**src/rtl/store_responder_pkg.sv**
```systemverilog
// Shared store-channel types and helpers: access width, responder state,
// byte-strobe and misalignment functions for the store path.
package store_responder_pkg;

    typedef enum logic [1:0] {
        BYTE      = 2'd0,
        HALF_WORD = 2'd1,
        WORD      = 2'd2
    } store_width_t;

    typedef enum logic [1:0] {
        IDLE    = 2'd0,
        WRITE   = 2'd1,
        RESPOND = 2'd2
    } store_resp_state_t;

    function automatic logic [3:0] store_strobe(
        input store_width_t width,
        input logic [1:0]   offset
    );
        logic [3:0] strobe;
        unique case (width)
            BYTE:      strobe = 4'b0001 << offset;
            HALF_WORD: strobe = offset[1] ? 4'b1100 : 4'b0011;
            WORD:      strobe = 4'b1111;
            default:   strobe = 4'b0000;
        endcase
        return strobe;
    endfunction

    function automatic logic store_misaligned(
        input store_width_t width,
        input logic [1:0]   offset
    );
        logic bad;
        unique case (width)
            HALF_WORD: bad = offset[0];
            WORD:      bad = |offset;
            default:   bad = 1'b0;
        endcase
        return bad;
    endfunction

endpackage

```
**src/rtl/store_interface.sv**
```systemverilog
// Store channel between the cache store controller (master) and the
// memory-side responder (slave): one-cycle request, one-cycle done.
interface store_interface;
    import store_responder_pkg::*;

    logic         request;
    logic [31:0]  address;
    store_width_t width;
    logic [31:0]  data;
    logic         done;

    modport master (
        output request,
        output address,
        output width,
        output data,
        input  done
    );

    modport slave (
        input  request,
        input  address,
        input  width,
        input  data,
        output done
    );

endinterface

```
**src/rtl/store_watchdog.sv**
```systemverilog
// Saturating cycle counter. Ports: clk_i, rst_i (sync, active-high),
// clear, enable, expired. LIMIT = 0 disables expiry.
module store_watchdog #(
    parameter int LIMIT = 64
) (
    input  logic clk_i,
    input  logic rst_i,
    input  logic clear,
    input  logic enable,
    output logic expired
);

    localparam int CW = (LIMIT > 0) ? $clog2(LIMIT + 1) : 1;
    localparam logic [CW-1:0] LAST = (LIMIT > 0) ? CW'(LIMIT - 1) : '0;
    localparam logic [CW-1:0] MAX  = CW'(LIMIT);

    logic [CW-1:0] count_q;

    always_ff @(posedge clk_i) begin
        if (rst_i || clear) begin
            count_q <= '0;
        end else if (enable && (count_q != MAX)) begin
            count_q <= count_q + CW'(1);
        end
    end

    // count_q holds the enabled cycles already elapsed, so the LIMIT-th
    // enabled cycle is the one that sees count_q == LIMIT-1.
    assign expired = (LIMIT != 0) && enable && (count_q >= LAST);

endmodule

```
**src/rtl/store_responder.sv**
```systemverilog
// Memory-side store responder: latches one store, checks alignment and
// issues a single word-aligned, byte-strobed write, then pulses done.
// Ports: clk_i, rst_i (sync, active-high), store_channel (slave),
// mem_write_o/address/data/strobe, mem_ready_i, error_o (qualifies done).
module store_responder
    import store_responder_pkg::*;
#(
    parameter int TIMEOUT_CYCLES = 64
) (
    input  logic         clk_i,
    input  logic         rst_i,
    store_interface.slave store_channel,
    output logic         mem_write_o,
    output logic [31:0]  mem_address_o,
    output logic [31:0]  mem_data_o,
    output logic [3:0]   mem_strobe_o,
    input  logic         mem_ready_i,
    output logic         error_o
);

    store_resp_state_t state_q, state_d;

    logic [31:0] addr_q, addr_d;
    logic [31:0] data_q, data_d;
    logic [3:0]  strobe_q, strobe_d;
    logic        write_q, write_d;
    logic        done_q, done_d;
    logic        error_q, error_d;

    logic        req_misaligned;
    logic [3:0]  req_strobe;
    logic        wd_expired;

    store_watchdog #(
        .LIMIT (TIMEOUT_CYCLES)
    ) u_watchdog (
        .clk_i   (clk_i),
        .rst_i   (rst_i),
        .clear   (state_q != WRITE),
        .enable  (state_q == WRITE),
        .expired (wd_expired)
    );

    always_ff @(posedge clk_i) begin
        if (rst_i) begin
            state_q  <= IDLE;
            addr_q   <= '0;
            data_q   <= '0;
            strobe_q <= '0;
            write_q  <= 1'b0;
            done_q   <= 1'b0;
            error_q  <= 1'b0;
        end else begin
            state_q  <= state_d;
            addr_q   <= addr_d;
            data_q   <= data_d;
            strobe_q <= strobe_d;
            write_q  <= write_d;
            done_q   <= done_d;
            error_q  <= error_d;
        end
    end

    always_comb begin
        req_misaligned = store_misaligned(store_channel.width,
                                          store_channel.address[1:0]);
        req_strobe     = store_strobe(store_channel.width,
                                      store_channel.address[1:0]);
        state_d  = state_q;
        addr_d   = addr_q;
        data_d   = data_q;
        strobe_d = strobe_q;
        write_d  = write_q;
        done_d   = 1'b0;
        error_d  = 1'b0;

        unique case (state_q)
            IDLE: begin
                if (store_channel.request) begin
                    addr_d = {store_channel.address[31:2], 2'b00};
                    if (req_misaligned) begin
                        done_d  = 1'b1;
                        error_d = 1'b1;
                        state_d = RESPOND;
                    end else begin
                        data_d   = store_channel.data;
                        strobe_d = req_strobe;
                        write_d  = 1'b1;
                        state_d  = WRITE;
                    end
                end
            end
            WRITE: begin
                // Ready takes priority over an expiry in the same cycle.
                if (mem_ready_i || wd_expired) begin
                    data_d   = '0;
                    strobe_d = '0;
                    write_d  = 1'b0;
                    done_d   = 1'b1;
                    error_d  = !mem_ready_i;
                    state_d  = RESPOND;
                end
            end
            RESPOND: begin
                state_d = IDLE;
            end
            default: begin
                state_d  = IDLE;
                data_d   = '0;
                strobe_d = '0;
                write_d  = 1'b0;
            end
        endcase
    end

    assign store_channel.done = done_q;
    assign error_o            = error_q;
    assign mem_write_o        = write_q;
    assign mem_address_o      = addr_q;
    assign mem_data_o         = data_q;
    assign mem_strobe_o       = strobe_q;

endmodule

```
**src/flat_wrapper.sv**
```systemverilog
// flat-port wrapper written by rule: the top's interface ports become plain ports
module store_responder_flat import store_responder_pkg::*;
#(
    parameter int TIMEOUT_CYCLES = 64
)
  (clk_i, rst_i, mem_write_o, mem_address_o, mem_data_o, mem_strobe_o, mem_ready_i, error_o, store_channel_request, store_channel_address, store_channel_width, store_channel_data, store_channel_done);
  store_interface store_channel_i ();
  input  logic clk_i;
  input  logic rst_i;
  output logic mem_write_o;
  output logic [31:0] mem_address_o;
  output logic [31:0] mem_data_o;
  output logic [3:0] mem_strobe_o;
  input  logic mem_ready_i;
  output logic error_o;
  input wire logic [$bits(store_channel_i.request)-1:0] store_channel_request;
  input wire logic [$bits(store_channel_i.address)-1:0] store_channel_address;
  input wire logic [$bits(store_channel_i.width)-1:0] store_channel_width;
  input wire logic [$bits(store_channel_i.data)-1:0] store_channel_data;
  output wire logic [$bits(store_channel_i.done)-1:0] store_channel_done;
  assign store_channel_i.request = store_channel_request;
  assign store_channel_i.address = store_channel_address;
  assign store_channel_i.width = store_channel_width;
  assign store_channel_i.data = store_channel_data;
  assign store_channel_done = store_channel_i.done;
  store_responder #(.TIMEOUT_CYCLES(TIMEOUT_CYCLES)) u_core (.clk_i(clk_i), .rst_i(rst_i), .store_channel(store_channel_i), .mem_write_o(mem_write_o), .mem_address_o(mem_address_o), .mem_data_o(mem_data_o), .mem_strobe_o(mem_strobe_o), .mem_ready_i(mem_ready_i), .error_o(error_o));
endmodule
```
**config.mk**
```make
export PLATFORM = ihp-sg13g2
export DESIGN_NAME = store_responder_flat
export DESIGN_NICKNAME = d
export VERILOG_FILES = /design/src/rtl/store_responder_pkg.sv /design/src/rtl/store_interface.sv /design/src/rtl/store_watchdog.sv /design/src/rtl/store_responder.sv /design/src/flat_wrapper.sv
export SDC_FILE = /design/constraint.sdc
export NUM_CORES = 1
export LEC_CHECK = 0
export CORE_ASPECT_RATIO = 0.6
export CORE_MARGIN = 20
export CORE_UTILIZATION = 30
export CTS_CLUSTER_DIAMETER = 80
export CTS_CLUSTER_SIZE = 6
export DETAILED_ROUTE_END_ITERATION = 10
export DONT_BUFFER_PORTS = 1
export GPL_TIMING_DRIVEN = 0
export HOLD_SLACK_MARGIN = 0.05
export PLACE_DENSITY_LB_ADDON = 0.25
export SETUP_SLACK_MARGIN = 0.3
export SLEW_MARGIN = 20
export SYNTH_ARGS = -nofsm -noshare
export SYNTH_HDL_FRONTEND = slang
export SYNTH_SLANG_ARGS = --single-unit
```
**constraint.sdc**
```tcl
create_clock -name clk_i -period 1.7 [get_ports clk_i]
set_clock_uncertainty 0.1 [all_clocks]
set_input_delay 0.51 -clock clk_i [delete_from_list [all_inputs] [get_ports clk_i]]
set_output_delay 0.51 -clock clk_i [all_outputs]
set_load 0.1 [all_outputs]
```
---- Word-level counts from Yosys, hierarchy flattened ----
Index checks and enable logic that the tools add are counted.
storage, ports and cells
  output and inout bits ................... 71
  logic and storage cells ................. 57
  bits of input ports ..................... 70
  bits in registers ....................... 78
cells by class
  muxes and demuxes ....................... 25
  shifts and indexed selects .............. 1
  add/sub/neg operators ................... 1
  order comparisons ....................... 1
  reduce and logical (&&, ||, !) cells .... 11
  bitwise operators ....................... 1
  equal/unequal tests ..................... 9
operators with widths
  operator               number
  $mux W32               3
  $pmux W32 S3           1
  $pmux W4 S3            2
  $mux W4                4
  $add A7 B1 Y7 const B  1
  $ge A7 B6 Y1 const B   1
  $mux W1                7
  $ne A7 B7 Y1 const B   1
  $mux W2                3
  $pmux W1 S2            3
  $eq A2 B1 Y1 const B   2
  $eq A2 B2 Y1 const B   2
  $logic_not A2 Y1       2
  $ne A2 B1 Y1 const B   2
  $ne A2 B2 Y1 const B   2
  $pmux W2 S2            1
  $reduce_and A2 Y1      2
  $reduce_and A4 Y1      1
  $shl A1 B2 Y4 const A  1
  $pmux W1 S3            1
  $logic_and A1 B1 Y1    2
  $logic_or A1 B1 Y1     2
  $reduce_or A2 Y1       1
  $logic_not A1 Y1       1
  $not A1 Y1             1

---- Depth between registers and ports, before layout ----
Gate-level depths: netlist of run 1.
  depth after elaboration ................. 5
  gate-level depth with buffers ........... 7

---- Cells and area by module ----
A second synthesis of run 1 with hierarchy kept.
second synthesis, totals
  cell total of the unflattened synthesis .. 426
  area total of the unflattened synthesis .. 6989.1 µm²
modules (own cells, without submodules)
  module           cells an instance  area an instance (µm²)  times used
  store_responder  384                6301.4                  1
  store_watchdog   42                 687.7                   1

---- Least setup slack after synthesis of run 1 ----
No wires, ideal clock.
  path type ............................... input port to flip-flop
  from .................................... in store_channel_request
  to ...................................... reg u_core.data_q[31] (netlist: u_core.mem_data_o[31])
  path buffers ............................ 2
  arrival ................................. 1.211 ns
  cell stages on the path ................. 7
  required time ........................... 1.474 ns
  setup slack ............................. 0.263 ns
  cells stage by stage .................... nor2b_1 -> nand2_1 -> a221oi_1 -> buf_8 -> buf_8 -> nand2b_1 -> a21oi_1
on the way
  word-level cells in the longest chain between the ends .. 2
ends and longest elaborated chain
  what                                RTL line               RTL
  start, declared                     flat_wrapper.sv:16     input wire logic [$bits(store_channel_i.request)-1:0] store_channel_request;
  $ne A2 B2 Y1 (no source line)       -
  $reduce_and A4 Y1 (no source line)  -
  end signal, assigned                store_responder.sv:56  data_q <= data_d;
  end, declared                       store_responder.sv:24  logic [31:0] data_q, data_d;
No other way between the ends.
A chain may end at the register's enable or synchronous reset.

---- Final worst setup path of run 1 ----
  from .................................... reg u_core.u_watchdog.count_q[3]
  to ...................................... reg u_core.data_q[30] (netlist: u_core.mem_data_o[30])
on the way
  word-level cells in the longest chain between the ends .. 5
ends and longest elaborated chain
  what                                RTL line               RTL
  start, declared                     store_watchdog.sv:17   logic [CW-1:0] count_q;
  start signal, assigned              store_watchdog.sv:23   count_q <= count_q + CW'(1);
  $ge A7 B6 Y1                        store_watchdog.sv:29   assign expired = (LIMIT != 0) && enable && (count_q >= LAST);
  $logic_and A1 B1 Y1                 store_watchdog.sv:29
  $logic_or A1 B1 Y1                  store_responder.sv:95  if (mem_ready_i || wd_expired) begin
  $ne A2 B1 Y1 (no source line)       -
  $reduce_and A4 Y1 (no source line)  -
No other way between the ends.

==> out/qor.txt, run 1 <==
status -> finished with violations
failing checks -> fanout limit
Routability Congestion -> 0.549
input/output buffers -> 0
routed wl Metal3 -> 7150 µm
Critical Path RT -> 1770 ps
Pwr Density -> 663 mW/mm²
Routed WL per cell -> 30.1 µm
clock sink count -> 78
vias in the first global route -> 2911
Tightest Hold Check Type -> in -> reg
largest family of logic cells by synthesized area -> simple AND/OR/NAND/NOR gates
post-synthesis simple-gate area fraction -> 22.1%
# DRC -> 0
Die W -> 229 µm
Root Driver -> buf_8
Tmin final -> 1440 ps
core area -> 0.0206 mm²
Mapped Area -> 0.00641 mm²
Initial Utilization -> 31.1%
io pins -> 141
final setup vio count -> 0
max cap viols -> 0
Hold WS -> 220 ps
most common cell after layout, fill and taps aside -> tiehi
Synth-to-Final Area Change -> 34.5%
post-synthesis sequential area ratio -> 59.6%
R2R Setup Slk -> 260 ps
CTS tree -> built
Syn Area/Cell -> 17.5 µm²
element type at the critical path end -> flip-flop
setup tns final -> 0 ps
DIE AREA -> 0.0350 mm²
Via density -> 5.45
Placed Cells -> 468
LEAKAGE -> 812 nW
Fmax -> 0.695 GHz
WS Path Type -> reg -> reg
share of cells above drive strength 1 -> 22.3%
first-pass GRT wire length -> 22000 µm
crit path DAT -> 1500 ps
DRT Wirelength -> 15100 µm
DRT iter0 DRCs -> 101
Detail Route Antenna Nets -> 0
Clock Latency Late Sink -> 290 ps
GR Util All Layers -> 5.82%
Clock Path Buffers -> 2
Worst-Margin Slew -> 455 ps
DP Wirelength -> 12100 µm
Setup crit start kind -> flip-flop
mux contribution to synthesized area -> 0%
largest net degree at the start of global routing -> 17
highest-count cells in the layout ignoring fill and taps -> 78 x tiehi, 74 x nand2_1, 54 x dfrbpq_2
DR WL Metal4 -> 157 µm
# fillers -> 1258
Metal2 wire length -> 7800 µm
cells after synthesis -> 367
Tcrit/Tclk final -> 84.7%
Yosys cell types -> 25
ant diodes -> 0
Post-Layout Cell Count -> 502
Final Util -> 41.8%
post-synthesis xor/xnor area fraction -> 1.36%
initial antenna violation count -> 0
Slew Limit Fails -> 0
Max VDD drop -> 6.33 mV
H-tree depth -> 4
synth warn -> 1
Worst slew margin -> 81.9%
Vias -> 2735
Clock Pin Slew Worst Setup and Hold Paths -> 30 ps
post-synthesis compound-gate area fraction -> 11.4%
Seq cells post-synth -> 78
Die Span Y -> 153 µm
nets -> 572
Pre-antenna DRT Iters -> 4
TAP cells -> 0
std cell rows -> 29
max-fanout violation count -> 1
RSZ-0062 raised after global routing -> yes
CP max FO -> 8
global route overflow -> 0
Power Total -> 5.72 mW
final hold vios -> 0
CTS Buf Count -> 17
-- path summary, 6_finish.rpt --
check / from / endpoint / cells past startpoint
worst max-delay path: u_core.u_watchdog.count_q[3]$_SDFFE_PP0P_ / u_core.mem_data_o[30]$_SDFFE_PP0P_ / 9
worst min register to register: u_core.u_watchdog.count_q[4]$_SDFFE_PP0P_ / u_core.u_watchdog.count_q[4]$_SDFFE_PP0P_ / 2
worst max register to register: u_core.u_watchdog.count_q[3]$_SDFFE_PP0P_ / u_core.mem_data_o[30]$_SDFFE_PP0P_ / 9
worst min-delay path: store_channel_data[9] / u_core.mem_data_o[9]$_SDFFE_PP0P_ / 2
-- metrics by stage --
step | area, µm² | setup WS, ps
after detailed placement | 7170 | -437
final | 8620 | 261
after global placement | 7000 | 143
after global routing | 8620 | 196
after CTS | 8360 | 269
after floorplan | 7000 | 282
-- repair_timing --
action,4_1_cts,5_1_grt
pin swaps,13,20
resized for setup,54,57
setup endpoints to repair,54,73
hold buffers,0,0
setup buffers,12,3
gates cloned,0,0
-- metal layers --
layer	track usage, %	vias to the layer above	share of wire, %
Metal1	-	1463	-
Metal2	13.3	1240	52
Metal3	10.3	32	47
Metal4	0	0	1.0
Metal5	0	-	0
-- cell families (layout without fill, tap and decap cells) --
kind of cell              count (synthesis)  after routing
AOI/OAI and AO/OA                        79             79
xor gates and xnor gates                  6              6
buffers and inverters                    30             87
DFF                                      78             78
other                                     2             80
and+or+nand+nor                         172            172
-- cell usage after synthesis --
master	n	area (µm²)
a21oi_1	45	408
a21oi_2	1	14.5
a221oi_1	1	14.5
a22oi_1	1	10.8
and2_1	5	45.4
and4_2	1	16.3
buf_1	18	131
buf_8	8	189
dfrbpq_1	78	3820
inv_1	4	21.8
nand2_1	79	573
nand2b_1	36	327
nand3_1	26	236
nand3b_1	1	12.7
nor2_1	13	94.3
nor2b_1	5	45.4
nor3_1	2	18.1
nor3_2	1	16.3
nor4_1	1	10.9
o21ai_1	31	281
or2_1	2	18.1
tiehi	1	7.26
tielo	1	7.26
xnor2_1	2	29.0
xor2_1	4	58.1
-- registers in the layout, indices dropped and copies added, names as in the netlist --
| name | flops |
|---|---|
| u_core.error_o | 1 |
| u_core.mem_data_o | 32 |
| u_core.u_watchdog.count_q | 7 |
| u_core.store_channel.done | 1 |
| u_core.mem_write_o | 1 |
| u_core.state_q | 2 |
| u_core.mem_address_o | 30 |
| u_core.mem_strobe_o | 4 |
-- where the power goes --
group | switching [mW] | internal (mW) | total, mW
clock | 0.601 | 1.41 | 2.01
sequential | 0.488 | 2.68 | 3.17
combinational | 0.239 | 0.296 | 0.534
total | 1.33 | 4.39 | 5.72
-- critical path, stage by stage, from the launching register on --
cell,delay [ps]
dfrbpq_2,180
and4_2,190
a21oi_2,70
a221oi_1,250
buf_8,140
buf_16,80
buf_1,80
buf_8,80
buf_8,80
o21ai_1,60
-- layout make-up --
cell class | count | area, µm² | area share, %
inverter | 4 | 21.8 | 0.253
sequential | 78 | 3920 | 45.5
clock buffer | 17 | 749 | 8.69
buffer | 26 | 406 | 4.72
clock inverter | 2 | 10.9 | 0.126
multi-input combinational | 257 | 2280 | 26.5
timing repair buffer | 38 | 650 | 7.54
tie | 80 | 581 | 6.74
(Power assumes the default switching activity.)
==> run 2, diff against run 1 <==
- clock period: 1.7 -> 1.2 ns (I/O delays scaled with it)
==> out/qor.txt, run 2 (synthesis results as in run 1) <==
TAP cells -> 0 (unchanged)
Clock power frac -> 35.1% (about the same)
Clock Path Buffers -> 2 (unchanged)
CTS Buf Count -> 17 (unchanged)
Routability Congestion -> 0.510 (-7.1%)
sequential fraction of design power -> 52.0% (-3.5 points)
clock sink count -> 78 (unchanged)
Synth-to-Final Area Change -> 62.0%
Final Instance Area -> 0.0104 mm² (+20%)
crit path DAT -> 1460 ps (-40 ps)
share of cells above drive strength 1 -> 42.7% (+20 points)
DRT Wirelength -> 17000 µm (+12%)
max cap viols -> 0 (unchanged)
Pre-antenna DRT Iters -> 4 (unchanged)
min-delay src -> store_channel_data[7]
nets -> 627 (+9.6%)
first-pass GRT wire length -> 24200 µm (+10%)
Root Driver -> buf_8
switching share of power -> 23.8% (+0.60 points)
# DRC -> 0 (unchanged)
setup ws final -> -192 ps (-452 ps)
grt peak-use layer -> Metal2
vias in the first global route -> 3145 (+8.0%)
Metal4 usage -> 0% (unchanged)
H-tree depth -> 4 (unchanged)
reg2reg start -> u_core.u_watchdog.count_q[1]$_SDFFE_PP0P_
Metal2 usage -> 15.3% (+2.0 points)
LEAKAGE -> 748 nW (-7.8%)
largest net degree at the start of global routing -> 17 (unchanged)
ant diodes -> 0 (unchanged)
Gate power share -> 12.9% (+3.6 points)
Tcrit/Tclk final -> 116% (+31 points)
failing checks -> fanout limit, setup timing
core area -> 0.0206 mm² (unchanged)
CP max FO -> 7 (-1)
Power Total -> 8.68 mW (+52%)
CP startpoint -> u_core.u_watchdog.count_q[1]$_SDFFE_PP0P_
global route overflow -> 0 (unchanged)
Via density -> 5.25 (-3.5%)
final hold vios -> 0 (unchanged)
DIE AREA -> 0.0350 mm² (unchanged)
Hold WS -> 63.8 ps (-156 ps)
status -> finished with violations
Pwr Density -> 836 mW/mm² (+26%)
RSZ-0062 raised after global routing -> yes
input/output buffers -> 0 (unchanged)
DRT iter0 DRCs -> 140 (+39%)
Fmax -> 0.719 GHz (+3.4%)
Worst-Margin Slew -> 274 ps (-181 ps)
Largest register FFs -> 32 (unchanged)
DP Worst Slack -> -749 ps (-312 ps)
Die W -> 229 µm (unchanged)
Clock Latency Late Sink -> 300 ps (about the same)
Tightest Hold Check Type -> in -> reg
Worst slew margin -> 89.1% (+7.2 points)
Post-DP Area -> 0.00742 mm² (+3.6%)
element type at the critical path end -> flip-flop
io pins -> 141 (unchanged)
Die Span Y -> 153 µm (unchanged)
Int Power -> 6.61 mW (+51%)
max-fanout violation count -> 1 (unchanged)
Clock Pin Slew Worst Setup and Hold Paths -> 30 ps (about the same)
Vias -> 2990 (+9.3%)
Slew Limit Fails -> 0 (unchanged)
Max VDD drop -> 13.2 mV (+110%)
CTS tree -> built
Tmin final -> 1390 ps (-47.6 ps)
DP Wirelength -> 12500 µm (+3.4%)
std cell rows -> 29 (unchanged)
Detail Route Antenna Nets -> 0 (unchanged)
initial antenna violation count -> 0 (unchanged)
Setup crit start kind -> flip-flop
highest-count cells in the layout ignoring fill and taps -> 78 x tiehi, 75 x dfrbpq_2, 49 x nand2_2
Metal3 Use GR -> 10.8% (+0.51 points)
most common cell after layout, fill and taps aside -> tiehi
final setup vio count -> 37 (+37)
GR Util All Layers -> 6.40% (+0.59 points)
Critical Path RT -> 1270 ps (-500 ps)
net switching power -> 2.07 mW (+56%)
WS Path Type -> reg -> reg
Initial Utilization -> 31.1% (unchanged)
Routed WL per cell -> 29.8 µm (-0.87%)
==> run 2: cell types whose count changed in the layout (fill, tap and decap cells not counted), moves of 9 or more <==
cell,previous run,this run
nand2_1,74,30
nand2_2,5,49
dlygate4sd3_1,0,31
a21oi_1,41,11
a21oi_2,5,35
dfrbpq_1,24,3
dfrbpq_2,54,75
buf_8,11,26
buf_16,27,36
==> run 2: what timing repair did <==
item	in CTS	in global routing
setup buffers	27	12
setup endpoints to repair	141	144
pin swaps	32	18
endpoints found under the hold margin	19	12
hold buffers	19	12
resized for setup	186	45
cloned	0	0
==> run 2: layer usage <==
metal   up-vias  routed length [µm]
Metal3       30                7560
Metal1     1585                   -
Metal4        0                 200
Metal2     1375                9200
Metal5        -                   0
==> run 2: layout make-up <==
cell class	count	area (µm²)
repair buffers	93	1780
clock inverters	2	10.9
tie cells	80	581
clock buffers	29	836
fillers	1121	10200
plain buffers	26	586
flip-flops and latches	78	3960
inverters	4	23.6
multi-input cells	257	2610
==> run 2: worst paths after layout <==
path / to / slack, ps / depth (start not counted)
min: u_core.mem_data_o[7]$_SDFFE_PP0P_ / 60 / 2
min reg2reg: u_core.u_watchdog.count_q[3]$_SDFFE_PP0P_ / 250 / 2
max: u_core.mem_strobe_o[2]$_SDFFE_PP0P_ / -190 / 9
max reg2reg: u_core.mem_strobe_o[2]$_SDFFE_PP0P_ / -190 / 9
==> run 2: critical path, stage by stage, from the launching register on <==
cell	delay, ps
dfrbpq_2	180
and4_2	190
a21oi_2	70
a221oi_1	230
buf_8	140
buf_16	80
buf_16	70
buf_16	60
nand3_1	90
o21ai_1	50
==> run 2: through the flow <==
| step | utilization [%] | instances | TNS (ps) |
|---|---|---|---|
| 2_1_floorplan | - | 445 | -2320 |
| 3_3_place_gp | 35.2 | 445 | -5680 |
| 3_5_place_dp | 36.0 | 468 | -31130 |
| 4_1_cts | 47.6 | 545 | -5730 |
| 5_1_grt | 50.3 | 569 | -8840 |
| 6_report | 50.3 | 569 | -6140 |
==> run 2: power groups by stage <==
stage / registers [mW] / clock network [mW] / logic [mW]
CTS: 4.52 / 3.10 / 0.986
global placement: 4.49 / 0 / 0.531
finish: 4.51 / 3.05 / 1.12
floorplan: 4.44 / 0 / 0.452
global route: 4.53 / 3.22 / 1.20
detailed placement: 4.49 / 0 / 0.588
==> run 3, diff against run 2 <==
- CORE_ASPECT_RATIO: 0.6 -> unset
- clock period: 1.2 -> 1.62 ns (I/O delays scaled with it)
==> out/qor.txt, run 3 (synthesis results as in run 1) <==
Clock Pin Slew Worst Setup and Hold Paths -> 30 ps (about the same)
CP max FO -> 7 (unchanged)
Worst Hold End -> u_core.mem_data_o[31]$_SDFFE_PP0P_
RSZ-0062 raised after global routing -> yes
crit path DAT -> 1440 ps (-20 ps)
largest net degree at the start of global routing -> 17 (unchanged)
Die W -> 186 µm (-19%)
Setup crit start kind -> flip-flop
Worst-Margin Slew -> 238 ps (-36.2 ps)
Vias -> 2693 (-9.9%)
max cap viols -> 0 (unchanged)
DIE AREA -> 0.0346 mm² (-1.1%)
most common cell after layout, fill and taps aside -> tiehi
vias in the first global route -> 2843 (-9.6%)
final hold vios -> 0 (unchanged)
Largest register FFs -> 32 (unchanged)
Slew Limit Fails -> 0 (unchanged)
Worst R2R End -> u_core.mem_data_o[30]$_SDFFE_PP0P_
Max VDD drop -> 13.4 mV (+1.5%)
core area -> 0.0204 mm² (-1.1%)
GR Util All Layers -> 5.80% (-0.61 points)
Clock Latency Late Sink -> 290 ps (about the same)
Int Power -> 4.61 mW (-30%)
worst r2r path cells -> 9 (unchanged)
LEAKAGE -> 796 nW (+6.4%)
TAP cells -> 0 (unchanged)
Worst slew margin -> 90.5% (+1.4 points)
Pre-antenna DRT Iters -> 4 (unchanged)
sequential fraction of design power -> 55.5% (+3.5 points)
DRT Wirelength -> 14800 µm (-12%)
status -> finished with violations
Gate power share -> 9.2% (-3.7 points)
R2R Setup Slk -> 240 ps (+430 ps)
Via density -> 5.38 (+2.3%)
Root Driver -> buf_8
Die Span Y -> 186 µm (+22%)
Final Util -> 42.4% (-7.9 points)
max-fanout violation count -> 1 (unchanged)
share of cells above drive strength 1 -> 27.5% (-15 points)
input/output buffers -> 0 (unchanged)
element type at the critical path end -> flip-flop
std cell rows -> 37 (+28%)
reg2reg start -> u_core.u_watchdog.count_q[1]$_SDFFE_PP0P_
final setup vio count -> 0 (-100%)
DRT iter0 DRCs -> 96 (-31%)
io pins -> 141 (unchanged)
DP Wirelength -> 11800 µm (-5.5%)
global route overflow -> 0 (unchanged)
clock sink count -> 78 (unchanged)
first-pass GRT wire length -> 21400 µm (-12%)
Placed Cells -> 468 (unchanged)
Detail Route Antenna Nets -> 0 (unchanged)
nets -> 571 (-8.9%)
CTS Buf Count -> 17 (unchanged)
Post-Layout Cell Count -> 501 (-12%)
Tightest Hold Check Type -> in -> reg
Tmin final -> 1380 ps (-11.0 ps)
hold path cells -> 2 (unchanged)
initial antenna violation count -> 0 (unchanged)
min-delay src -> store_channel_data[31]
Initial Utilization -> 31.4% (+0.33 points)
Synth-to-Final Area Change -> 35.2%
ant diodes -> 0 (unchanged)
CTS tree -> built
net switching power -> 1.40 mW (-32%)
Pwr Density -> 694 mW/mm² (-17%)
Fmax -> 0.724 GHz (+0.80%)
failing checks -> fanout limit
hold_buf cts -> 0 (-19)
switching share of power -> 23.3% (-0.55 points)
Critical Path RT -> 1680 ps (+410 ps)
# DRC -> 0 (unchanged)
WS Path Type -> reg -> reg
Power Total -> 6.01 mW (-31%)
Tcrit/Tclk final -> 85.2% (-31 points)
Clock Path Buffers -> 2 (unchanged)
highest-count cells in the layout ignoring fill and taps -> 78 x tiehi, 73 x dfrbpq_2, 71 x nand2_1
Routed WL per cell -> 29.6 µm (-0.62%)
H-tree depth -> 4 (unchanged)
Clock power frac -> 35.3% (+0.2 points)
Routability Congestion -> 0.499 (-2.0%)
==> run 3: layout make-up <==
type	count	area (µm²)
clock buffer	17	749
buffer	26	406
tie	80	581
inverter	4	21.8
fill	1232	11700
timing repair buffer	37	637
multi-input combinational	257	2300
sequential	78	3950
clock inverter	2	10.9
==> run 3: metrics by stage <==
| stage | instance area, µm² | setup slack [ps] | hold slack (ps) | TNS [ps] |
|---|---|---|---|---|
| after CTS | 8590 | 232 | 175 | 0 |
| final | 8660 | 239 | 193 | 0 |
| after floorplan | 7010 | 226 | 183 | 0 |
| after detailed placement | 7170 | -457 | 218 | -11730 |
| after global placement | 7010 | 119 | 210 | 0 |
| after global routing | 8660 | 171 | 168 | 0 |
==> run 3: worst max-delay path by stage <==
stage               slack, ps  cells past startpoint                             endpoint                                       from
floorplan                 230                      7   u_core.mem_data_o[30]$_SDFFE_PP0P_                      store_channel_request
global placement          120                      7  u_core.mem_strobe_o[0]$_SDFFE_PP0P_                      store_channel_request
detailed placement       -460                      9  u_core.mem_strobe_o[0]$_SDFFE_PP0P_                      store_channel_request
CTS                       230                      9  u_core.mem_strobe_o[0]$_SDFFE_PP0P_  u_core.u_watchdog.count_q[3]$_SDFFE_PP0P_
global route              170                      9  u_core.mem_strobe_o[0]$_SDFFE_PP0P_  u_core.u_watchdog.count_q[1]$_SDFFE_PP0P_
finish                    240                      9   u_core.mem_data_o[30]$_SDFFE_PP0P_  u_core.u_watchdog.count_q[1]$_SDFFE_PP0P_
==> run 3: power by group through the flow <==
stage / Clock (mW) / Sequential [mW] / Combinational (mW)
after floorplan: 0 / 3.29 / 0.290
after global placement: 0 / 3.32 / 0.351
after detailed placement: 0 / 3.33 / 0.388
after CTS: 2.17 / 3.34 / 0.542
after global routing: 2.25 / 3.35 / 0.609
final: 2.12 / 3.34 / 0.555
==> run 3: repair_timing <==
| item | in CTS | in global routing |
|---|---|---|
| endpoints found under the setup margin | 129 | 55 |
| gates resized for setup | 117 | 17 |
| pin swaps | 27 | 11 |
| setup buffers | 13 | 1 |
==> run 3: routing by layer <==
layer   wire, µm  vias up  part of all wire [%]  global-route usage [%]
Metal3      6330       13                    43                    9.10
Metal2      8480     1214                    57                    14.7
Metal1         -     1466                     -                       -
Metal4        41        0                  0.28                       0
Metal5         0        -                     0                       0
==> run 3: worst max-delay path, cell delays in order (launching register included) <==
cell,delay (ps)
dfrbpq_2,180
and4_2,190
a21oi_2,70
a221oi_1,210
buf_8,140
buf_16,80
buf_16,70
buf_8,60
nand3_1,80
o21ai_1,60
